### src/rtl/stream_selector.sv
// Packet-aware stream selector: picks one of CHANNELS input streams (fixed select or
// round-robin) and forwards whole packets through a single registered output stage.
module stream_selector #(
    parameter int WIDTH    = 8,
    parameter int CHANNELS = 4,
    localparam int SEL_W   = (CHANNELS > 1) ? $clog2(CHANNELS) : 1
) (
    input  logic                      i_clk,
    input  logic                      i_rst,
    input  logic                      i_mode,
    input  logic [SEL_W-1:0]          i_sel,
    input  logic [CHANNELS-1:0]       i_valid,
    input  logic [CHANNELS*WIDTH-1:0] i_data,
    input  logic [CHANNELS-1:0]       i_last,
    output logic [CHANNELS-1:0]       o_ready,
    output logic                      o_valid,
    output logic [WIDTH-1:0]          o_data,
    output logic                      o_last,
    output logic [SEL_W-1:0]          o_chan,
    input  logic                      i_ready
);

    localparam logic [SEL_W:0]   CH_N    = (SEL_W + 1)'(CHANNELS);
    localparam logic [SEL_W-1:0] PTR_RST = SEL_W'(CHANNELS - 1);

    typedef enum logic {
        ST_IDLE,
        ST_LOCKED
    } state_t;

    state_t             state_q, state_d;
    logic [SEL_W-1:0]   lock_q, lock_d;
    logic [SEL_W-1:0]   ptr_q, ptr_d;
    logic               valid_q, valid_d;
    logic [WIDTH-1:0]   data_q, data_d;
    logic               last_q, last_d;
    logic [SEL_W-1:0]   chan_q, chan_d;

    logic                  load_en;
    logic                  grant;
    logic [SEL_W-1:0]      gnt_ch;
    logic                  sel_valid;
    logic                  sel_last;
    logic [WIDTH-1:0]      sel_data;
    logic                  xfer;

    logic [2*CHANNELS-1:0] req_dbl;
    logic [2*CHANNELS-1:0] req_shift;
    logic [CHANNELS-1:0]   req_rot;
    logic [SEL_W:0]        rr_start;
    logic [SEL_W:0]        rr_off;
    logic [SEL_W:0]        rr_sum;
    logic                  rr_found;
    logic [SEL_W-1:0]      rr_ch;

    assign load_en = ~valid_q | i_ready;

    // Rotate requests so bit 0 is the channel just after ptr; the lowest set bit wins.
    always_comb begin
        req_dbl   = {i_valid, i_valid};
        rr_start  = {1'b0, ptr_q} + (SEL_W + 1)'(1);
        req_shift = req_dbl >> rr_start;
        req_rot   = req_shift[CHANNELS-1:0];
        rr_found  = 1'b0;
        rr_off    = '0;
        for (int k = CHANNELS - 1; k >= 0; k--) begin
            if (req_rot[k]) begin
                rr_found = 1'b1;
                rr_off   = (SEL_W + 1)'(k);
            end
        end
        rr_sum = rr_start + rr_off;
        rr_ch  = (rr_sum >= CH_N) ? SEL_W'(rr_sum - CH_N) : SEL_W'(rr_sum);
    end

    always_comb begin
        grant  = 1'b0;
        gnt_ch = '0;
        if (state_q == ST_LOCKED) begin
            grant  = 1'b1;
            gnt_ch = lock_q;
        end else if (!i_mode) begin
            grant  = ({1'b0, i_sel} < CH_N);
            gnt_ch = i_sel;
        end else begin
            grant  = rr_found;
            gnt_ch = rr_ch;
        end
    end

    always_comb begin
        sel_valid = 1'b0;
        sel_last  = 1'b0;
        sel_data  = '0;
        o_ready   = '0;
        for (int k = 0; k < CHANNELS; k++) begin
            if (gnt_ch == SEL_W'(k)) begin
                sel_valid  = i_valid[k];
                sel_last   = i_last[k];
                sel_data   = i_data[k*WIDTH +: WIDTH];
                o_ready[k] = grant & load_en & ~i_rst;
            end
        end
    end

    assign xfer = grant & sel_valid & load_en;

    always_comb begin
        state_d = state_q;
        lock_d  = lock_q;
        ptr_d   = ptr_q;
        valid_d = valid_q;
        data_d  = data_q;
        last_d  = last_q;
        chan_d  = chan_q;
        if (load_en) begin
            valid_d = xfer;
        end
        if (xfer) begin
            data_d = sel_data;
            last_d = sel_last;
            chan_d = gnt_ch;
            if (sel_last) begin
                state_d = ST_IDLE;
                ptr_d   = gnt_ch;
            end else begin
                state_d = ST_LOCKED;
                lock_d  = gnt_ch;
            end
        end
    end

    always_ff @(posedge i_clk or posedge i_rst) begin
        if (i_rst) begin
            state_q <= ST_IDLE;
            lock_q  <= '0;
            ptr_q   <= PTR_RST;
            valid_q <= 1'b0;
            data_q  <= '0;
            last_q  <= 1'b0;
            chan_q  <= '0;
        end else begin
            state_q <= state_d;
            lock_q  <= lock_d;
            ptr_q   <= ptr_d;
            valid_q <= valid_d;
            data_q  <= data_d;
            last_q  <= last_d;
            chan_q  <= chan_d;
        end
    end

    assign o_valid = valid_q;
    assign o_data  = data_q;
    assign o_last  = last_q;
    assign o_chan  = chan_q;

endmodule

### config.mk
export PLATFORM = asap7
export DESIGN_NAME = stream_selector
export DESIGN_NICKNAME = d
export VERILOG_FILES = /design/src/rtl/stream_selector.sv
export SDC_FILE = /design/constraint.sdc
export NUM_CORES = 1
export LEC_CHECK = 0
export ABC_AREA = 1
export BUFFER_PORTS_ARGS = -buffer_cell BUFx2_ASAP7_75t_R
export CAP_MARGIN = 20
export CORE_ASPECT_RATIO = 2
export CORE_MARGIN = 2.5
export CORE_UTILIZATION = 30
export CORNER = BC
export CTS_CLUSTER_SIZE = 40
export DETAILED_ROUTE_END_ITERATION = 7
export PLACE_DENSITY = 0.65
export SETUP_SLACK_MARGIN = 5.0
export SYNTH_ARGS = -nofsm -noshare
export SYNTH_HDL_FRONTEND = slang
export SYNTH_SLANG_ARGS = --single-unit
### constraint.sdc
# times in ps, capacitances in fF
create_clock -name i_clk -period 355 [get_ports i_clk]
set_clock_uncertainty 15 [all_clocks]
set_input_delay 35.5 -clock i_clk [delete_from_list [all_inputs] [get_ports i_clk]]
set_output_delay 35.5 -clock i_clk [all_outputs]
set_load 2 [all_outputs]
### asap7_excerpts/config.mk
# From asap7/config.mk (excerpt)
# A value set with ?= is a default, which the design's own settings replace.
export DONT_USE_CELLS          = *x1p*_ASAP7* *xp*_ASAP7*
export DONT_USE_CELLS          += SDF* ICG*
export PLACE_DENSITY ?= 0.60
export MIN_ROUTING_LAYER       ?= M2
export MIN_CLK_ROUTING_LAYER   ?= M4
export MAX_ROUTING_LAYER       ?= M7
### asap7_excerpts/tech.lef
# From asap7/lef/asap7_tech_1x_201209.lef (excerpt)
LAYER M2
  TYPE ROUTING ;
  DIRECTION HORIZONTAL ;
  WIDTH 0.018 ;
  PITCH 0.045 0.036 ;
END M2
LAYER M3
  TYPE ROUTING ;
  DIRECTION VERTICAL ;
  PITCH 0.036 ;
  WIDTH 0.018 ;
END M3
LAYER M4
  TYPE ROUTING ;
  DIRECTION HORIZONTAL ;
  PITCH 0.048 ;
  WIDTH 0.024 ;
END M4
LAYER M5
  TYPE ROUTING ;
  DIRECTION VERTICAL ;
  PITCH 0.048 ;
  WIDTH 0.024 ;
END M5
LAYER M6
  TYPE ROUTING ;
  DIRECTION HORIZONTAL ;
  PITCH 0.064 ;
  WIDTH 0.032 ;
END M6
LAYER M7
  TYPE ROUTING ;
  DIRECTION VERTICAL ;
  PITCH 0.064 ;
  WIDTH 0.032 ;
  TYPE ROUTING ;
  DIRECTION VERTICAL ;
END M7
# From asap7/lef/asap7sc7p5t_28_R_1x_220121a.lef (excerpt)
SITE asap7sc7p5t
  CLASS CORE ;
  SIZE 0.054 BY 0.270 ;
END asap7sc7p5t
### asap7_excerpts/setRC.tcl
# From asap7/setRC.tcl (excerpt)
# Resistance in kohm and capacitance in fF, per um of wire. Final timing uses extracted values instead.
set_layer_rc -layer M2 -resistance 4.62311E-02 -capacitance 1.84542E-01
set_layer_rc -layer M3 -resistance 3.63251E-02 -capacitance 1.53955E-01
set_layer_rc -layer M4 -resistance 2.03083E-02 -capacitance 1.89434E-01
set_layer_rc -layer M5 -resistance 1.93005E-02 -capacitance 1.71593E-01
set_layer_rc -layer M6 -resistance 1.18619E-02 -capacitance 1.76146E-01
set_layer_rc -layer M7 -resistance 1.25311E-02 -capacitance 1.47030E-01
set_wire_rc -signal -resistance 3.23151E-02 -capacitance 1.73323E-01
set_wire_rc -clock -resistance 5.13971E-02 -capacitance 1.44549E-01
### asap7_excerpts/cells.lib
/* Excerpt of the cell library that the flow read, with its values unchanged. It holds, for a
   selection of cell families, the type with the most total area after synthesis (run 1). Some cells
   of the worst setup path after layout (run 1) are included. Delay tables are given for some arcs
   of that path, cut to the rows and columns near its slews and loads. Where several tables fit an
   arc's edges, the slowest sets its delay; tables that set no delay on this path are left out. The
   other tables are samples, cut to their first index points. Units and nominal conditions, the same
   in each file, are given once. Everything else is left out. */
/* asap7/lib/NLDM/asap7sc7p5t_AO_RVT_FF_nldm_211120.lib.gz */
library (asap7sc7p5t_AO_RVT_FF_nldm_211120) {
  delay_model : table_lookup;
  capacitive_load_unit (1,ff);
  leakage_power_unit : "1pW";
  time_unit : "1ps";
  voltage_unit : "1V";
  nom_temperature : 0;
  nom_voltage : 0.77;
  operating_conditions (PVT_0P77V_0C) {
    process : 1;
    temperature : 0;
    voltage : 0.77;
  }
  lu_table_template (delay_template_7x7_x1) {
    variable_1 : input_net_transition;
    variable_2 : total_output_net_capacitance;
  }
  cell (AOI21x1_ASAP7_75t_R) {
    area : 0.11664;
    leakage_power () {
      value : 80.7926;
    }
    pin (Y) {
      direction : output;
      function : "(!A1 * !B) + (!A2 * !B)";
      timing () {
        related_pin : "A2";
        timing_sense : negative_unate;
        timing_type : combinational;
        cell_rise (delay_template_7x7_x1) {
          index_1 ("10, 20");
          index_2 ("0.36, 0.72, 1.44");
          values ( \
            "7.76555, 8.77546, 10.6628", \
            "9.39493, 10.5845, 12.7651" \
          );
        }
      }
    }
    pin (A1) {
      direction : input;
      capacitance : 1.23979;
    }
    pin (A2) {
      direction : input;
      capacitance : 1.08977;
    }
    pin (B) {
      direction : input;
      capacitance : 1.24162;
    }
  }
}
/* asap7/lib/NLDM/asap7sc7p5t_INVBUF_RVT_FF_nldm_220122.lib.gz */
library (asap7sc7p5t_INVBUF_RVT_FF_nldm_211120) {
  lu_table_template (delay_template_7x7_x1) {
    variable_1 : input_net_transition;
    variable_2 : total_output_net_capacitance;
  }
  cell (BUFx3_ASAP7_75t_R) {
    area : 0.08748;
    pin (Y) {
      direction : output;
      function : "A";
      timing () {
        related_pin : "A";
        timing_sense : positive_unate;
        timing_type : combinational;
        cell_rise (delay_template_7x7_x1) {
          index_1 ("20, 40");
          index_2 ("1.44, 2.88, 5.76");
          values ( \
            "15.8255, 17.495, 20.3944", \
            "19.397, 21.1285, 24.0605" \
          );
        }
      }
    }
    pin (A) {
      direction : input;
      capacitance : 0.693513;
    }
  }
}
/* asap7/lib/NLDM/asap7sc7p5t_OA_RVT_FF_nldm_211120.lib.gz */
library (asap7sc7p5t_OA_RVT_FF_nldm_211120) {
  cell (OAI21x1_ASAP7_75t_R) {
    area : 0.11664;
    leakage_power () {
      value : 91.5746;
    }
    pin (Y) {
      direction : output;
      function : "(!A1 * !A2) + (!B)";
    }
    pin (A1) {
      direction : input;
      capacitance : 1.23921;
    }
    pin (A2) {
      direction : input;
      capacitance : 1.07892;
    }
    pin (B) {
      direction : input;
      capacitance : 1.37889;
    }
  }
}
/* asap7/lib/NLDM/asap7sc7p5t_SIMPLE_RVT_FF_nldm_211120.lib.gz */
library (asap7sc7p5t_SIMPLE_RVT_FF_nldm_250407) {
  lu_table_template (delay_template_7x7) {
    variable_1 : input_net_transition;
    variable_2 : total_output_net_capacitance;
  }
  power_lut_template (power_template_7x7) {
    variable_1 : input_transition_time;
    variable_2 : total_output_net_capacitance;
  }
  cell (NAND2x1_ASAP7_75t_R) {
    area : 0.08748;
    cell_leakage_power : 73.0228;
    leakage_power () {
      value : 73.0228;
    }
    pin (Y) {
      direction : output;
      function : "(!A) + (!B)";
      timing () {
        related_pin : "A";
        timing_sense : negative_unate;
        timing_type : combinational;
        cell_rise (delay_template_7x7) {
          index_1 ("10, 20, 40, 80");
          index_2 ("1.44, 2.88, 5.76");
          values ( \
            "11.4082, 15.3268, 23.0008", \
            "14.6909, 18.764, 26.4519", \
            "19.5726, 24.8797, 33.49", \
            "26.6672, 33.6571, 44.9163" \
          );
        }
      }
      internal_power () {
        related_pin : "B";
        rise_power (power_template_7x7) {
          index_1 ("5, 10, 20");
          index_2 ("0.72, 1.44");
          values ( \
            "0.258992, 0.283162", \
            "0.236216, 0.257186", \
            "0.228164, 0.240709" \
          );
        }
      }
    }
    pin (A) {
      direction : input;
      capacitance : 1.07898;
    }
    pin (B) {
      direction : input;
      capacitance : 1.08055;
    }
  }
  cell (NOR2x1_ASAP7_75t_R) {
    area : 0.08748;
    cell_leakage_power : 45.8729;
    leakage_power () {
      value : 45.8729;
    }
    pin (Y) {
      direction : output;
      function : "(!A * !B)";
      timing () {
        related_pin : "B";
        timing_sense : negative_unate;
        timing_type : combinational;
        cell_fall (delay_template_7x7) {
          index_1 ("10, 20, 40");
          index_2 ("0.72, 1.44, 2.88");
          values ( \
            "7.09374, 9.07232, 12.5792", \
            "8.81029, 11.4265, 15.6103", \
            "11.1162, 14.5169, 20.0074" \
          );
        }
      }
    }
    pin (A) {
      direction : input;
      capacitance : 1.08944;
    }
    pin (B) {
      direction : input;
      capacitance : 1.10419;
    }
  }
  cell (XOR2x2_ASAP7_75t_R) {
    area : 0.16038;
    pin (Y) {
      direction : output;
      function : "(A * !B) + (!A * B)";
      timing () {
        related_pin : "B";
        timing_sense : positive_unate;
        timing_type : combinational;
        when : "!A";
        cell_fall (delay_template_7x7) {
          index_1 ("5, 10, 20");
          index_2 ("2.88, 5.76");
          values ( \
            "21.3454, 25.5791", \
            "22.5394, 26.7768", \
            "24.8665, 29.104" \
          );
        }
      }
    }
    pin (A) {
      direction : input;
      capacitance : 0.995826;
    }
    pin (B) {
      direction : input;
      capacitance : 1.08174;
    }
  }
}
/* asap7/lib/NLDM/asap7sc7p5t_SEQ_RVT_FF_nldm_220123.lib */
library (asap7sc7p5t_SEQ_RVT_FF_nldm_220123) {
  lu_table_template (delay_template_7x7) {
    variable_1 : input_net_transition;
    variable_2 : total_output_net_capacitance;
  }
  power_lut_template (passive_power_template_7x1) {
    variable_1 : input_transition_time;
  }
  cell (DFFASRHQNx1_ASAP7_75t_R) {
    area : 0.37908;
    leakage_power () {
      value : 190.671;
    }
    pin (QN) {
      direction : output;
      function : "IQN";
      timing () {
        related_pin : "CLK";
        timing_sense : non_unate;
        timing_type : rising_edge;
        cell_fall (delay_template_7x7) {
          index_1 ("10, 20");
          index_2 ("1.44, 2.88");
          values ( \
            "41.9779, 48.2945", \
            "44.7739, 51.0991" \
          );
        }
      }
    }
    pin (CLK) {
      direction : input;
      capacitance : 0.503152;
      internal_power () {
        when : "(!D * !RESETN * !SETN * !QN)";
        rise_power (passive_power_template_7x1) {
          index_1 ("5, 10, 20");
          values ( \
            "0.3345, 0.32966, 0.324972" \
          );
        }
      }
    }
    pin (D) {
      direction : input;
      capacitance : 0.623429;
    }
    pin (RESETN) {
      direction : input;
      capacitance : 0.802909;
    }
    pin (SETN) {
      direction : input;
      capacitance : 1.16446;
    }
    ff (IQN,IQNN) {
      clear : "!SETN";
      clocked_on : "CLK";
      next_state : "!D";
      preset : "!RESETN";
    }
  }
}
# Yosys cells after proc, flatten, opt, wreduce, memory -nomap -nowiden
# Cells that the tools add are included.
# W data, S select, Z words.
[word_totals]
regBits = 17
input_bits = 46
output_inout_bits = 16
word_cells = 56
[classes]
magnitude_cmp = 1
n_mux = 30
bitwise = 8
n_addsub = 3
eq_ne = 3
reduce_logical = 3
n_shift = 1
[ops]
columns = ["operator", "count"]
rows = [
  ["$mux W8", 4],
  ["$mux W1", 19],
  ["$mux W2", 5],
  ["$shr A8 B3 Y4", 1],
  ["$mux W3", 2],
  ["$and A1 B1 Y1", 4],
  ["$eq A2 B2 Y1 const B", 2],
  ["$reduce_and A2 Y1", 2],
  ["$add A2 B1 Y3 const B", 1],
  ["$add A3 B3 Y3", 1],
  ["$ge A3 B3 Y1 const B", 1],
  ["$not A1 Y1", 3],
  ["$eq A2 B1 Y1 const B", 1],
  ["$logic_not A2 Y1", 1],
  ["$sub A2 B1 Y2 const B", 1],
  ["$or A1 B1 Y1", 1],
]

# Depth between registers and ports, before layout
# Gate-level depths: netlist (run 1).
[logic_depth]
word_depth = 19
ltp_mapped = 19
ltp_nobuf = 16

# Least setup slack after synthesis (run 1)
# Ideal clock, no wire load.
[synth_path]
kind = "reg-to-reg"
start = "reg ptr_q[0]"
end = "reg data_q[0], in the netlist o_data[0]"
setup_slack_ps = -7.4
n_path_buf = 2
arrival_ps = 332.6
synth_period_minus_slack_ps = 362.4
required_time_ps = 325.1
setup_ps = 14.9
stages_incl_launch_ff = 18
path_cell_list = "DFFASRHQNx1 BUFx12f INVx8 NAND2x1 AOI21x1 NOR2x1 OAI21x1 AOI21x1 NOR2x1 NAND2x1 AOI21x1 INVx4 OAI21x1 OAI21x1 AOI21x1 BUFx12f OAI21x1 NAND2x2"
[synth_between]
elab_chain_cells = 18
word_cells_on_any_way = 32
cone_classes = "add/sub (3); order compare (1); eq/ne (3); shift (1); mux (21); bitwise (2); reduce/logical (1)"
[synth_lines]
columns = ["element", "line_no", "text"]
rows = [
  ["from (decl)", "33", "logic [SEL_W-1:0] ptr_q, ptr_d;"],
  ["from (signal assigned)", "145", "ptr_q <= ptr_d;"],
  ["$add A2 B1 Y3 (*)", "61", "rr_start = {1'b0, ptr_q} + (SEL_W + 1)'(1);"],
  ["$shr A8 B3 Y4", "62", "req_shift = req_dbl >> rr_start;"],
  ["$mux W2 (2 in series)", "67", "if (req_rot[k]) begin"],
  ["$mux W3 (2 in series)", "67", ""],
  ["$add A3 B3 Y3", "72", "rr_sum = rr_start + rr_off;"],
  ["$ge A3 B3 Y1 / $sub A2 B1 Y2 (equally long branches)", "73", "rr_ch = (rr_sum >= CH_N) ? SEL_W'(rr_sum - CH_N) : SEL_W'(rr_sum);"],
  ["$mux W2", "73", ""],
  ["$mux W2", "82", "end else if (!i_mode) begin"],
  ["$mux W2", "79", "if (state_q == ST_LOCKED) begin"],
  ["$logic_not A2 Y1", "97", "if (gnt_ch == SEL_W'(k)) begin"],
  ["$mux W1 (4 in series)", "97", ""],
  ["$and A1 B1 Y1 (2 in series)", "106", "assign xfer = grant & sel_valid & load_en;"],
  ["to (signal assigned)", "147", "data_q <= data_d;"],
  ["to (decl)", "35", "logic [WIDTH-1:0] data_q, data_d;"],
]
# Mark *: on every way between the ends. The rest lies on a longest branch, timed or not.
# A chain may end at the register's enable or synchronous reset.

# Worst setup path after layout (run 1)
[layout_path]
start = "reg ptr_q[0]"
end = "out o_ready[3]"
[layout_between]
elab_chain_cells = 13
word_cells_on_any_way = 22
cone_classes = "add/sub (3); order compare (1); eq/ne (1); shift (1); mux (14); bitwise (2)"
[layout_lines]
columns = ["element", "line_no", "text"]
rows = [
  ["$add A2 B1 Y3 (*)", "61", ""],
  ["$shr A8 B3 Y4", "62", ""],
  ["$mux W2 (2 in series)", "67", ""],
  ["$mux W3 (2 in series)", "67", ""],
  ["$add A3 B3 Y3", "72", ""],
  ["$ge A3 B3 Y1 / $sub A2 B1 Y2 (equally long branches)", "73", ""],
  ["$mux W2", "73", ""],
  ["$mux W2", "82", ""],
  ["$mux W2", "79", ""],
  ["$eq A2 B2 Y1", "97", ""],
  ["$mux W1 (*)", "97", ""],
  ["to (decl)", "15", "output logic [CHANNELS-1:0] o_ready,"],
]
# Marks and branches as above.

# Use of the excerpt's cells after synthesis (run 1)
[synth_cell_usage]
columns = ["cell_type", "count", "total_area_um2"]
rows = [
  ["DFFASRHQNx1", 17, 6.444],
  ["NAND2x1", 48, 4.199],
  ["OAI21x1", 33, 3.849],
  ["AOI21x1", 23, 2.683],
  ["NOR2x1", 27, 2.362],
  ["BUFx3", 4, 0.350],
  ["XOR2x2", 1, 0.160],
  ["types not in the excerpt (21)", 89, 8.486],
  ["all cells", 242, 28.533],
]

# Cell delays on the worst setup path of the routed design (run 1)
# Loads are pin plus wire capacitance. Wire resistance can move a delay away from a plain table lookup.
[layout_launch]
kind = "reg-to-output"
launch_clk_at_ps = 38.4
[layout_path_arcs]
columns = ["cell_type", "arc", "edges", "wire_delay_in_ps", "input_transition_ps", "load_fF", "arc_delay_ps"]
rows = [
  ["DFFASRHQNx1", "CLK -> QN", "rise -> fall", 0.0, 16.1, 2.26, 47.2],
  ["BUFx6f", "A -> Y", "fall -> fall", 0.2, 24.1, 14.26, 22.3],
  ["INVx8", "A -> Y", "fall -> rise", 1.1, 17.3, 9.06, 9.5],
  ["NAND2x1", "B -> Y", "rise -> fall", 0.4, 12.4, 2.38, 10.5],
  ["AOI21x1", "A2 -> Y", "fall -> rise", 0.2, 15.2, 1.32, 11.4],
  ["NOR2x1", "B -> Y", "rise -> fall", 0.1, 19.1, 2.79, 14.9],
  ["NAND2x1", "A -> Y", "fall -> rise", 0.4, 20.3, 3.79, 21.1],
  ["NAND2x2", "A -> Y", "rise -> fall", 0.4, 29.6, 2.32, 9.5],
  ["XOR2x2", "B -> Y", "fall -> fall", 0.1, 11.6, 3.12, 23.1],
  ["NAND2x2", "A -> Y", "fall -> rise", 0.3, 13.5, 2.21, 11.5],
  ["AOI21x1", "A1 -> Y", "rise -> fall", 0.1, 12.9, 4.62, 16.4],
  ["OAI21x1", "A2 -> Y", "fall -> rise", 0.3, 26.3, 1.85, 15.0],
  ["BUFx3", "A -> Y", "rise -> rise", 0.1, 23.5, 3.41, 18.5],
  ["NOR2x1", "B -> Y", "rise -> fall", 0.6, 10.9, 0.73, 7.3],
  ["BUFx3", "A -> Y", "fall -> fall", 0.1, 12.8, 2.34, 15.5],
]
[layout_capture]
arrival_ps = 296.8
required_time_ps = 304.5
setup_slack_ps = 7.7

==> results_tabular.tex, run 1 <==
\begin{tabular}{lr}
\hline
Metric & Value \\
\hline
\multicolumn{2}{l}{\textbf{Yosys}} \\
\quad Adder-cell area share of the yosys netlist & 0 \\
\quad Share of the synthesized area in the top cell type & 0.2259 \\
\quad Seq/Total Area, Yosys & 0.2259 \\
\quad Fraction of the mapped netlist area in compound gates & 0.2974 \\
\quad Largest area contributor in the synthesized netlist & DFFASRHQNx1 \\
\quad Primary flip-flop cell chosen by synthesis mapping & DFFASRHQNx1 \\
\quad Post-synthesis simple-gate area fraction & 0.3618 \\
\quad Combinational family with the most area after synthesis & simple AND/OR/NAND/NOR gates \\
\quad Seq cells post-synth & 17 \\
\quad Share of flip-flops with an asynchronous set or reset & 1.000 \\
\quad Fraction of synthesized cell area in xor and xnor cells & 0.005621 \\
\quad Number of warnings printed during yosys synthesis & 1 \\
\quad Synthesized instance count & 242 \\
\quad Distinct cell type count of the synthesized netlist & 28 \\
\quad Mean post-synth cell area & 0.1179 sq um \\
\quad Synth top area cells & DFFASRHQNx1, NAND2x1, OAI21x1 \\
\quad Mapped cell area & 28.53 sq um \\
\multicolumn{2}{l}{\textbf{Power and ir drop}} \\
\quad Power per unit of standard cell area & 27830 mW/mm\^{}2 \\
\quad Max VDD drop & between 5 and 6 mV \\
\quad Total Power & 1.147 mW \\
\quad Reported leakage power & 22.73 nW \\
\multicolumn{2}{l}{\textbf{Worst setup path}} \\
\quad Chain of cells forming the critical path & BUFx6f -> INVx8 -> NAND2x1 -> AOI21x1 -> NOR2x1 -> NAND2x1 -> NAND2x2 -> XOR2x2 -> NAND2x2 -> AOI21x1 -> OAI21x1 -> BUFx3 -> NOR2x1 -> BUFx3 \\
\quad Reg-to-reg startpoint & ptr\_q[0]\$\_DFFE\_PP1P\_ \\
\quad Worst path arrival time & 297 ps \\
\quad Critical path capture point type & output pin \\
\quad CP Launch Type & flop \\
\quad Number of cells on the worst reg-to-reg path & 18 \\
\quad Slowest cell on the critical path & DFFASRHQNx1 \\
\quad Worst stage delay on the critical path & between 40 and 50 ps \\
\quad Max FO, Critical Path & 8 \\
\quad Worst reg-to-reg setup slack & 10 ps \\
\quad End of the critical path & o\_ready[3] \\
\quad Capture point of the worst reg-to-reg path & state\_q\$\_DFFE\_PP0P\_ \\
\quad Required time at the endpoint of the critical path & 305 ps \\
\quad Start point of the critical path & ptr\_q[0]\$\_DFFE\_PP1P\_ \\
\quad Critical path start-end classification & flop to output pin \\
\multicolumn{2}{l}{\textbf{Hold path}} \\
\quad Worst Hold Class & input port to flop \\
\multicolumn{2}{l}{\textbf{Global routing}} \\
\quad GRT Residual Overflow & 0 \\
\quad M2 layer usage reported by global route & 0.06335 \\
\quad M3 capacity usage during global routing & 0.1080 \\
\quad M4 track demand over resource & 0.02551 \\
\quad Vias in the first global route & 2479 \\
\quad Most heavily used metal layer in global routing & M3 \\
\quad Overall fraction of global-route tracks in use & 0.04546 \\
\quad Global-route wire length before repair & 1250 um \\
\quad Largest net degree at the start of global routing & 13 \\
\multicolumn{2}{l}{\textbf{Clock tree}} \\
\quad Buffers from clock root to sink, at most & 2 \\
\quad Sink count of the clock tree & 17 \\
\quad Clock buffers created by TritonCTS & 3 \\
\quad Clk pin slew, worst setup/hold paths & $\sim$16 ps \\
\quad Clock tree from TritonCTS & done \\
\quad Clk Latency, worst-skew pair & 39 ps \\
\quad Root Buffer & BUFx4 \\
\quad Count of H-tree levels built during CTS & 1 \\
\multicolumn{2}{l}{\textbf{Finish}} \\
\quad Final Non-Filler Cells & 460 \\
\quad Fillers & 492 \\
\quad Cell area after layout & 41.22 sq um \\
\quad Fraction of final layout cells sized beyond drive strength 1 & 0.3972 \\
\quad Final core utilization & 0.4452 \\
\quad Area overhead of the layout relative to synthesis & 44.46\% \\
\quad Number of inserted diodes & 0 \\
\quad Nets@finish & 407 \\
\multicolumn{2}{l}{\textbf{Floorplan}} \\
\quad Die Footprint & between 200 and 250 sq um \\
\quad Die width & 11.90 um \\
\quad Ports placed on the boundary & 62 \\
\quad Total number of placement rows & 50 \\
\quad Die Span Y & 18.79 um \\
\quad Effective utilization at floorplan & 0.3082 \\
\quad Core Region & 92.58 sq um \\
\multicolumn{2}{l}{\textbf{Place}} \\
\quad Gp weighted congestion & 0.4999 \\
\quad Placed cell areas & 37.27 sq um \\
\quad Worst slack after detailed placement & -3.334 ps \\
\quad Count of input and output buffers & 61 \\
\quad DP HPWL & 706.2 um \\
\quad Inst Count DP & 429 \\
\multicolumn{2}{l}{\textbf{Route}} \\
\quad DRT antenna net count & 0 \\
\quad M2 wire length & 208 um \\
\quad Total length of routed M3 wires & 463 um \\
\quad Post-detailed-route DRC marker count & 0 \\
\quad M4 routed WL & 101 um \\
\quad Final WL & approximately 840 um \\
\quad Avg WL per Cell & 1.822 um \\
\quad Vias & 2452 \\
\quad Routed via count divided by cell count & 5.330 \\
\quad Number of optimization iterations in the first detailed-route pass & 2 \\
\quad Number of DRC violations after detailed-routing iteration 0 & 38 \\
\multicolumn{2}{l}{\textbf{STA}} \\
\quad Final critical path time including I/O delays and setup & approximately 350 ps \\
\quad Setup slack after layout & 7.712 ps \\
\quad Total of endpoints with negative setup slack in the final report & 0 \\
\quad Setup total negative slack & 0 ps \\
\quad Relative max-transition margin & 0.7910 \\
\quad Peak clock frequency supported by timing & around 2900 MHz \\
\quad RSZ-0062 raised after global routing & true \\
\quad Portion of the clock cycle consumed by the worst path in the final layout & 0.9783 \\
\quad Worst-Margin Slew & 66.87 ps \\
\quad Hold slack & 2.336 ps \\
\quad Max-slew violation count & 0 \\
\quad Number of hold violations in the final report & 0 \\
\multicolumn{2}{l}{\textbf{Run}} \\
\quad Max-capacitance violation count & 0 \\
\multicolumn{2}{l}{\textbf{Run status}} \\
\quad Outcome & finished clean \\
\hline
\end{tabular}
per-layer routing:
metal  vias up  part of all wire
M1         992                 -
M2        1282              0.25
M3         138              0.55
M4          38              0.12
M5           2             0.078
M6           0                 0
M7           -                 0
worst min-delay path by stage:
stage                                startpoint                    end  slack, ps  cells past startpoint
after global routing                    i_ready    o_valid$_DFFE_PP0P_          3                      3
final                                   i_ready    o_valid$_DFFE_PP0P_          2                      3
after floorplan           o_chan[0]$_DFFE_PP0P_  o_chan[0]$_DFFE_PP0P_         22                      1
after global placement    o_chan[0]$_DFFE_PP0P_  o_chan[0]$_DFFE_PP0P_         24                      1
after detailed placement  o_chan[0]$_DFFE_PP0P_  o_chan[0]$_DFFE_PP0P_         25                      1
after CTS                               i_ready    o_valid$_DFFE_PP0P_          2                      3
area by class of cell:
cell class / count / area [sq um] / area share
sequential: 17 / 6.444 / 0.1563
inverter: 40 / 1.968 / 0.04775
clock buffer: 4 / 0.5395 / 0.01309
tie: 17 / 0.7436 / 0.01804
multi-input combinational: 176 / 19.55 / 0.4744
tap: 100 / 2.916 / 0.07075
timing repair buffer: 106 / 9.054 / 0.2197
kinds of logic (layout without fill, tap and decap cells):
family	Yosys count	count (layout)
AO/OA/AOI/OAI	72	72
XOR/XNOR	1	1
buffers and inverters	48	150
flip-flops	17	17
other	1	17
AND/OR/NAND/NOR	103	103
synthesized netlist by cell type (2+ instances only):
master,number
NOR2x2,3
AOI21x1,23
NAND3x1,8
AO21x1,3
NOR2x1,27
OAI22x1,2
AND3x1,3
NAND2x2,7
BUFx12f,2
BUFx3,4
INVx1,36
OA21x2,2
AND2x2,4
NOR3x1,2
NAND2x1,48
DFFASRHQNx1,17
OAI21x1,33
AO22x1,8
critical path, delay by kind of cell, from the launching register on:
family          cells  cell delay [ps]
compound gates      3               43
xor+xnor            1               23
buf+inv             4               66
flops               1               47
simple gates        6               75
cell usage in the layout, fill, tap and decap left out, types with 2 or more instances in the layout:
cell type / count
BUFx2: 59
NAND2x1: 39
BUFx3: 38
INVx1: 34
OAI21x1: 33
NOR2x1: 26
AOI21x1: 23
DFFASRHQNx1: 17
TIEHIx1: 17
NAND2x2: 16
NAND3x1: 8
AO22x1: 8
BUFx6f: 8
AND2x2: 4
NOR2x2: 4
INVx2: 3
AND3x1: 3
AO21x1: 3
BUFx4: 3
OA21x2: 2
NOR3x1: 2
OAI22x1: 2
state kept, by name, indices dropped and copies added, names as in the netlist:
signal	cells
lock_q	2
o_chan	2
o_data	8
o_last	1
o_valid	1
ptr_q	2
state_q	1
power breakdown:
group	leakage, nW	internal [mW]	switching [mW]
registers	1.93	0.121	0.0200
clock network	0.457	0.0392	0.0254
logic	20.3	0.399	0.543
total	22.7	0.559	0.588
what timing repair did:
action / in CTS / in global routing
hold buffers: 1 / 0
resized for setup: 9 / 16
pin swaps: 9 / 22
setup buffers: 11 / 14
setup endpoints to repair: 15 / 21
gates cloned: 0 / 1
endpoints found under the hold margin: 4 / 0
Note: power is estimated with default switching activity, not from simulation.
==> run 2, diff against run 1 <==
--- a/config.mk
+++ b/config.mk
@@ -14,7 +14,7 @@
 export CORNER = BC
 export CTS_CLUSTER_SIZE = 40
 export DETAILED_ROUTE_END_ITERATION = 7
-export PLACE_DENSITY = 0.65
+export PLACE_DENSITY_LB_ADDON = 0.12
 export SETUP_SLACK_MARGIN = 5.0
 export SYNTH_ARGS = -nofsm -noshare
 export SYNTH_HDL_FRONTEND = slang
==> run 2 against run 1 <==
- first-iteration DRC count is 13% higher
- die area stayed put
- register-to-register slack hardly changed
- maximum frequency is 0.40% higher
- design area is 0.71% higher
==> results_tabular.tex, run 2 (synthesis results as in run 1) <==
\begin{tabular}{lr}
\hline
Metric & Value \\
\hline
\multicolumn{2}{l}{\textbf{Worst setup path}} \\
\quad Family with the most delay on the worst path & simple AND/OR/NAND/NOR gates \\
\quad End of the critical path & o\_ready[0] \\
\quad Worst stage delay on the critical path & 47 ps \\
\quad Capture point of the worst reg-to-reg path & ptr\_q[0]\$\_DFFE\_PP1P\_ \\
\quad Worst path arrival time & roughly 300 ps \\
\quad Bufs and invs on worst path & 4 \\
\quad CP Launch Type & flop \\
\quad Start point of the critical path & ptr\_q[0]\$\_DFFE\_PP1P\_ \\
\quad Critical path depth in cells & 14 \\
\quad Slowest cell on the critical path & DFFASRHQNx1 \\
\quad Required time at the endpoint of the critical path & roughly 300 ps \\
\quad Critical path start-end classification & flop to output pin \\
\quad Chain of cells forming the critical path & BUFx6f -> INVx8 -> NAND2x1 -> AOI21x1 -> NOR2x1 -> NAND2x1 -> NAND3x1 -> NAND3x1 -> AOI21x1 -> OAI21x1 -> BUFx6f -> NOR2x2 -> AND3x1 -> BUFx2 \\
\quad Critical path capture point type & output pin \\
\quad Number of cells on the worst reg-to-reg path & 18 \\
\quad Worst reg-to-reg setup slack & 12 ps \\
\quad Max FO, Critical Path & 6 \\
\quad Reg-to-reg startpoint & ptr\_q[1]\$\_DFFE\_PP1P\_ \\
\multicolumn{2}{l}{\textbf{STA}} \\
\quad RSZ-0062 raised after global routing & true \\
\quad Setup slack after layout & 9.087 ps \\
\quad Relative max-transition margin & 0.8566 \\
\quad Portion of the clock cycle consumed by the worst path in the final layout & 0.9744 \\
\quad Max-slew violation count & 0 \\
\quad Total of endpoints with negative setup slack in the final report & 0 \\
\quad Hold slack & 0.4480 ps \\
\quad Final critical path time including I/O delays and setup & 345.9 ps \\
\quad Setup total negative slack & 0 ps \\
\quad Number of hold violations in the final report & 0 \\
\quad Peak clock frequency supported by timing & between 2000 and 3000 MHz \\
\quad Worst-Margin Slew & 45.90 ps \\
\multicolumn{2}{l}{\textbf{Clock tree}} \\
\quad Root Buffer & BUFx4 \\
\quad Clock tree from TritonCTS & done \\
\quad Clock buffers created by TritonCTS & 3 \\
\quad Clk pin slew, worst setup/hold paths & $\sim$16 ps \\
\quad Clk Latency, worst-skew pair & about 40 ps \\
\quad Count of H-tree levels built during CTS & 1 \\
\quad Sink count of the clock tree & 17 \\
\quad Buffers from clock root to sink, at most & 2 \\
\multicolumn{2}{l}{\textbf{Place}} \\
\quad Placed cell areas & 37.35 sq um \\
\quad Worst slack after detailed placement & between 10 and 15 ps \\
\quad DP HPWL & 735.7 um \\
\quad Gp weighted congestion & about 0.55 \\
\quad Inst Count DP & 430 \\
\quad Count of input and output buffers & 61 \\
\multicolumn{2}{l}{\textbf{Finish}} \\
\quad Cell area after layout & 41.51 sq um \\
\quad Commonest non-fill, non-tap cell in the layout & BUFx2 \\
\quad Nets@finish & 406 \\
\quad Commonest cells after routing, fill and taps aside & BUFx2, NAND2x1, INVx1, BUFx3, OAI21x1 \\
\quad Number of inserted diodes & 0 \\
\quad Fraction of final layout cells sized beyond drive strength 1 & 0.4123 \\
\quad Area overhead of the layout relative to synthesis & 45.48\% \\
\quad Flip-flop count of the largest register after layout & 8 \\
\quad Final Non-Filler Cells & 459 \\
\quad Final core utilization & 0.4483 \\
\multicolumn{2}{l}{\textbf{Route}} \\
\quad Post-detailed-route DRC marker count & 0 \\
\quad Number of optimization iterations in the first detailed-route pass & 4 \\
\quad M2 wire length & 219 um \\
\quad Final WL & 846 um \\
\quad Routed via count divided by cell count & 5.224 \\
\quad Number of DRC violations after detailed-routing iteration 0 & 43 \\
\quad M4 routed WL & between 80 and 90 um \\
\quad DRT antenna net count & 0 \\
\quad Vias & 2398 \\
\quad Total length of routed M3 wires & 483 um \\
\quad Avg WL per Cell & 1.843 um \\
\multicolumn{2}{l}{\textbf{Power and ir drop}} \\
\quad Reported leakage power & roughly 23 nW \\
\quad Max VDD drop & 5.066 mV \\
\quad Power per unit of standard cell area & between 20000 and 30000 mW/mm\^{}2 \\
\quad Total Power & between 1 and 1.5 mW \\
\multicolumn{2}{l}{\textbf{Global routing}} \\
\quad Largest net degree at the start of global routing & 16 \\
\quad Overall fraction of global-route tracks in use & 0.04704 \\
\quad GRT Residual Overflow & 0 \\
\quad Global-route wire length before repair & 1282 um \\
\quad Vias in the first global route & approximately 2500 \\
\multicolumn{2}{l}{\textbf{Run status}} \\
\quad Outcome & finished clean \\
\multicolumn{2}{l}{\textbf{Floorplan}} \\
\quad Ports placed on the boundary & 62 \\
\quad Effective utilization at floorplan & 0.3082 \\
\quad Total number of placement rows & 50 \\
\quad Die width & 11.90 um \\
\quad Die Span Y & 18.79 um \\
\quad Die Footprint & 223.6 sq um \\
\quad Core Region & 92.58 sq um \\
\multicolumn{2}{l}{\textbf{Hold path}} \\
\quad Worst Hold Class & input port to asynchronous set/reset pin \\
\multicolumn{2}{l}{\textbf{Run}} \\
\quad Max-capacitance violation count & 0 \\
\hline
\end{tabular}
## run 2: power by group
group	internal, mW	leakage (nW)	switching (mW)
Clock	0.0392	0.457	0.0253
Sequential	0.121	1.93	0.0198
Combinational	0.410	20.6	0.555
Total	0.570	23.0	0.600
## run 2: how the worst min path moves through the flow
stage,from,end,slack (ps),cells past startpoint
2_1_floorplan,o_chan[0]$_DFFE_PP0P_,o_chan[0]$_DFFE_PP0P_,22,1
3_3_place_gp,o_chan[0]$_DFFE_PP0P_,o_chan[0]$_DFFE_PP0P_,23,1
3_5_place_dp,o_chan[0]$_DFFE_PP0P_,o_chan[0]$_DFFE_PP0P_,23,1
4_1_cts,i_rst,o_data[5]$_DFFE_PP0P_,0.6,3
5_1_grt,i_rst,o_data[5]$_DFFE_PP0P_,1,3
6_report,i_rst,o_data[5]$_DFFE_PP0P_,0.4,3
## run 2: layout make-up
class,instances,area (sq um)
tie cells,17,0.7436
flip-flops and latches,17,6.444
repair buffers,105,8.996
clock buffers,4,0.5395
inverters,40,1.968
fillers,540,51.07
multi-input cells,176,19.90
well taps,100,2.916
## run 2: metal layers
layer / track usage / vias to the layer above / part of all wire
M1: - / 990 / -
M4: 0.02587 / 37 / 0.099
M7: 0 / - / 0
M3: 0.1150 / 107 / 0.57
M2: 0.06284 / 1264 / 0.26
M5: 0.02266 / 0 / 0.069
M6: 0 / 0 / 0
## run 2: timing repair
action,CTS,global route
hold buffers,1,0
pin swaps,10,34
setup buffers,13,9
cloned,1,1
resized for setup,9,21
endpoints found under the hold margin,2,0
setup endpoints to repair,4,14
## run 2: worst min-delay path, stage by stage
cell and delay, ps:
BUFx2 11, BUFx2 12, INVx1 17
==> run 3, diff against run 2 <==
--- a/config.mk
+++ b/config.mk
@@ -8,6 +8,8 @@
 export ABC_AREA = 1
 export BUFFER_PORTS_ARGS = -buffer_cell BUFx2_ASAP7_75t_R
 export CAP_MARGIN = 20
+export CELL_PAD_IN_SITES_DETAIL_PLACEMENT = 1
+export CELL_PAD_IN_SITES_GLOBAL_PLACEMENT = 2
 export CORE_ASPECT_RATIO = 2
 export CORE_MARGIN = 2.5
 export CORE_UTILIZATION = 30
==> run 3 against run 2 <==
- core utilization up 0.46 points
- critical endpoint is now o_ready[2]
- largest cell class unchanged
- combinational power is essentially flat
- count of clock-buffer cells in the layout unchanged
- total power up 3.2%
- wire length grew 10%
- die area did not move
- clock power about the same
==> results_tabular.tex, run 3 (synthesis results as in run 1) <==
\begin{tabular}{lr}
\hline
Metric & Value \\
\hline
\multicolumn{2}{l}{\textbf{Finish}} \\
\quad Number of inserted diodes & 0 \\
\quad Fraction of final layout cells sized beyond drive strength 1 & 0.4132 \\
\quad Final core utilization & 0.4529 \\
\quad Commonest non-fill, non-tap cell in the layout & BUFx2 \\
\quad Flip-flop count of the largest register after layout & 8 \\
\quad Nets@finish & 410 \\
\quad Area overhead of the layout relative to synthesis & 46.96\% \\
\quad Commonest cells after routing, fill and taps aside & BUFx2, BUFx3, NAND2x1 \\
\multicolumn{2}{l}{\textbf{Floorplan}} \\
\quad Total number of placement rows & 50 \\
\quad Die Footprint & 223.6 sq um \\
\quad Die Span Y & 18.79 um \\
\quad Effective utilization at floorplan & 0.3082 \\
\quad Ports placed on the boundary & 62 \\
\quad Core Region & 92.58 sq um \\
\quad Die width & 11.90 um \\
\multicolumn{2}{l}{\textbf{Route}} \\
\quad Total length of routed M3 wires & roughly 530 um \\
\quad Vias & approximately 2400 \\
\quad Number of optimization iterations in the first detailed-route pass & 4 \\
\quad Final WL & roughly 930 um \\
\quad Avg WL per Cell & 2.017 um \\
\quad DRT antenna net count & 0 \\
\quad M2 wire length & 243 um \\
\quad Post-detailed-route DRC marker count & 0 \\
\quad M4 routed WL & 76 um \\
\quad Number of DRC violations after detailed-routing iteration 0 & 23 \\
\quad Routed via count divided by cell count & 5.212 \\
\multicolumn{2}{l}{\textbf{Clock tree}} \\
\quad Count of H-tree levels built during CTS & 1 \\
\quad Clk Latency, worst-skew pair & 39 ps \\
\quad Buffers from clock root to sink, at most & 2 \\
\quad Sink count of the clock tree & 17 \\
\quad Clk pin slew, worst setup/hold paths & approximately 16 ps \\
\quad Root Buffer & BUFx4 \\
\quad Clock tree from TritonCTS & done \\
\quad Clock buffers created by TritonCTS & 3 \\
\multicolumn{2}{l}{\textbf{Place}} \\
\quad DP HPWL & a little under 800 um \\
\quad Gp weighted congestion & approximately 0.55 \\
\quad Count of input and output buffers & 61 \\
\quad Worst slack after detailed placement & 9.321 ps \\
\multicolumn{2}{l}{\textbf{Run status}} \\
\quad Outcome & finished clean \\
\multicolumn{2}{l}{\textbf{STA}} \\
\quad Final critical path time including I/O delays and setup & 345.1 ps \\
\quad Worst-Margin Slew & roughly 53 ps \\
\quad Peak clock frequency supported by timing & 2897 MHz \\
\quad Portion of the clock cycle consumed by the worst path in the final layout & 0.9722 \\
\quad Number of hold violations in the final report & 0 \\
\quad RSZ-0062 raised after global routing & true \\
\quad Hold slack & 1.055 ps \\
\quad Setup slack after layout & 9.872 ps \\
\quad Total of endpoints with negative setup slack in the final report & 0 \\
\quad Max-slew violation count & 0 \\
\quad Relative max-transition margin & 0.8330 \\
\multicolumn{2}{l}{\textbf{Power and ir drop}} \\
\quad Logic pwr share & 0.829 \\
\quad Max VDD drop & approximately 4.9 mV \\
\quad Sequential fraction of design power & 0.117 \\
\quad Clock network fraction of total power & 0.054 \\
\quad Internal Power & 0.5950 mW \\
\quad Reported leakage power & 23.42 nW \\
\quad Power per unit of standard cell area & 28780 mW/mm\^{}2 \\
\quad Switch share & 0.5069 \\
\quad Switching power of the nets & 0.6117 mW \\
\quad Total Power & roughly 1.2 mW \\
\multicolumn{2}{l}{\textbf{Global routing}} \\
\quad Vias in the first global route & 2594 \\
\quad Overall fraction of global-route tracks in use & 0.05036 \\
\quad GRT Residual Overflow & 0 \\
\quad Global-route wire length before repair & 1347 um \\
\quad Largest net degree at the start of global routing & 20 \\
\multicolumn{2}{l}{\textbf{Worst setup path}} \\
\quad Worst path arrival time & 295 ps \\
\quad Required time at the endpoint of the critical path & between 300 and 400 ps \\
\quad Max FO, Critical Path & 6 \\
\quad Critical path capture point type & output pin \\
\quad Critical path start-end classification & flop to output pin \\
\quad CP Launch Type & flop \\
\multicolumn{2}{l}{\textbf{Run}} \\
\quad Max-capacitance violation count & 0 \\
\multicolumn{2}{l}{\textbf{Hold path}} \\
\quad Worst Hold Class & input port to flop \\
\hline
\end{tabular}
## run 3: cell types whose count changed in the layout (fill, tap and decap cells not counted)
cell / change
NOR2x2: -1
BUFx12f: +1
BUFx3: +4
NAND2x2: -1
NAND2x1: +1
NOR2x1: +1
BUFx2: -1
## run 3: worst paths after layout
check / depth (start not counted) / slack [ps] / startpoint / endpoint
hold reg to reg: 1 / 24 / o_last$_DFFE_PP0P_ / o_last$_DFFE_PP0P_
min in group asynchronous: 3 / 7 / i_rst / lock_q[1]$_DFFE_PP0P_
hold / removal: 3 / 1 / i_ready / o_valid$_DFFE_PP0P_
setup / recovery: 13 / 10 / ptr_q[0]$_DFFE_PP1P_ / o_ready[2]
max in group asynchronous: 3 / 288 / i_rst / ptr_q[0]$_DFFE_PP1P_
setup reg to reg: 19 / 13 / ptr_q[0]$_DFFE_PP1P_ / ptr_q[1]$_DFFE_PP1P_
## run 3: through the flow
step | cell area, sq um | std cells | setup TNS, ps
after floorplan | 29.32 | 258 | -31.14
after global placement | 37.41 | 430 | 0
after detailed placement | 37.41 | 430 | 0
after CTS | 39.57 | 445 | 0
after global routing | 41.93 | 463 | -0.7465
final | 41.93 | 463 | 0
## run 3: area by class of cell
class | instances | area (sq um)
fillers | 684 | 50.65
multi-input cells | 176 | 19.79
repair buffers | 109 | 9.535
flip-flops and latches | 17 | 6.444
well taps | 100 | 2.916
inverters | 40 | 1.968
tie cells | 17 | 0.7436
clock buffers | 4 | 0.5395
## run 3: routing by layer
metal	share of wire	global-route usage	vias to the layer above
M7	0	0	-
M6	0	0	0
M5	0.087	0.03136	2
M4	0.081	0.02460	43
M3	0.57	0.1216	95
M2	0.26	0.06549	1275
M1	-	-	998
## run 3: critical path: stages, from the launching register on
cell         delay, ps
DFFASRHQNx1         46
BUFx6f              21
NAND2x2             11
INVx2                9
OAI21x1              8
NAND2x1             20
AOI21x1             13
OR3x1               25
NAND2x1             10
AOI21x1             19
BUFx3               24
OAI21x1             12
NOR2x1              15
BUFx3               17
## run 3: what timing repair did
item / in CTS / in global routing
gates cloned: 1 / 1
hold buffers: 0 / 0
setup buffers: 10 / 17
pin swaps: 14 / 29
gates resized for setup: 16 / 18
setup endpoints to repair: 4 / 20
## run 3: power by group through the flow
stage          sequential [mW]  clock [mW]  combinational [mW]
2_1_floorplan            0.140           0               0.654
3_3_place_gp             0.142           0               0.813
3_5_place_dp             0.142           0               0.817
4_1_cts                  0.141      0.0669               0.882
5_1_grt                  0.142      0.0687                1.05
6_report                 0.141      0.0648                1.00
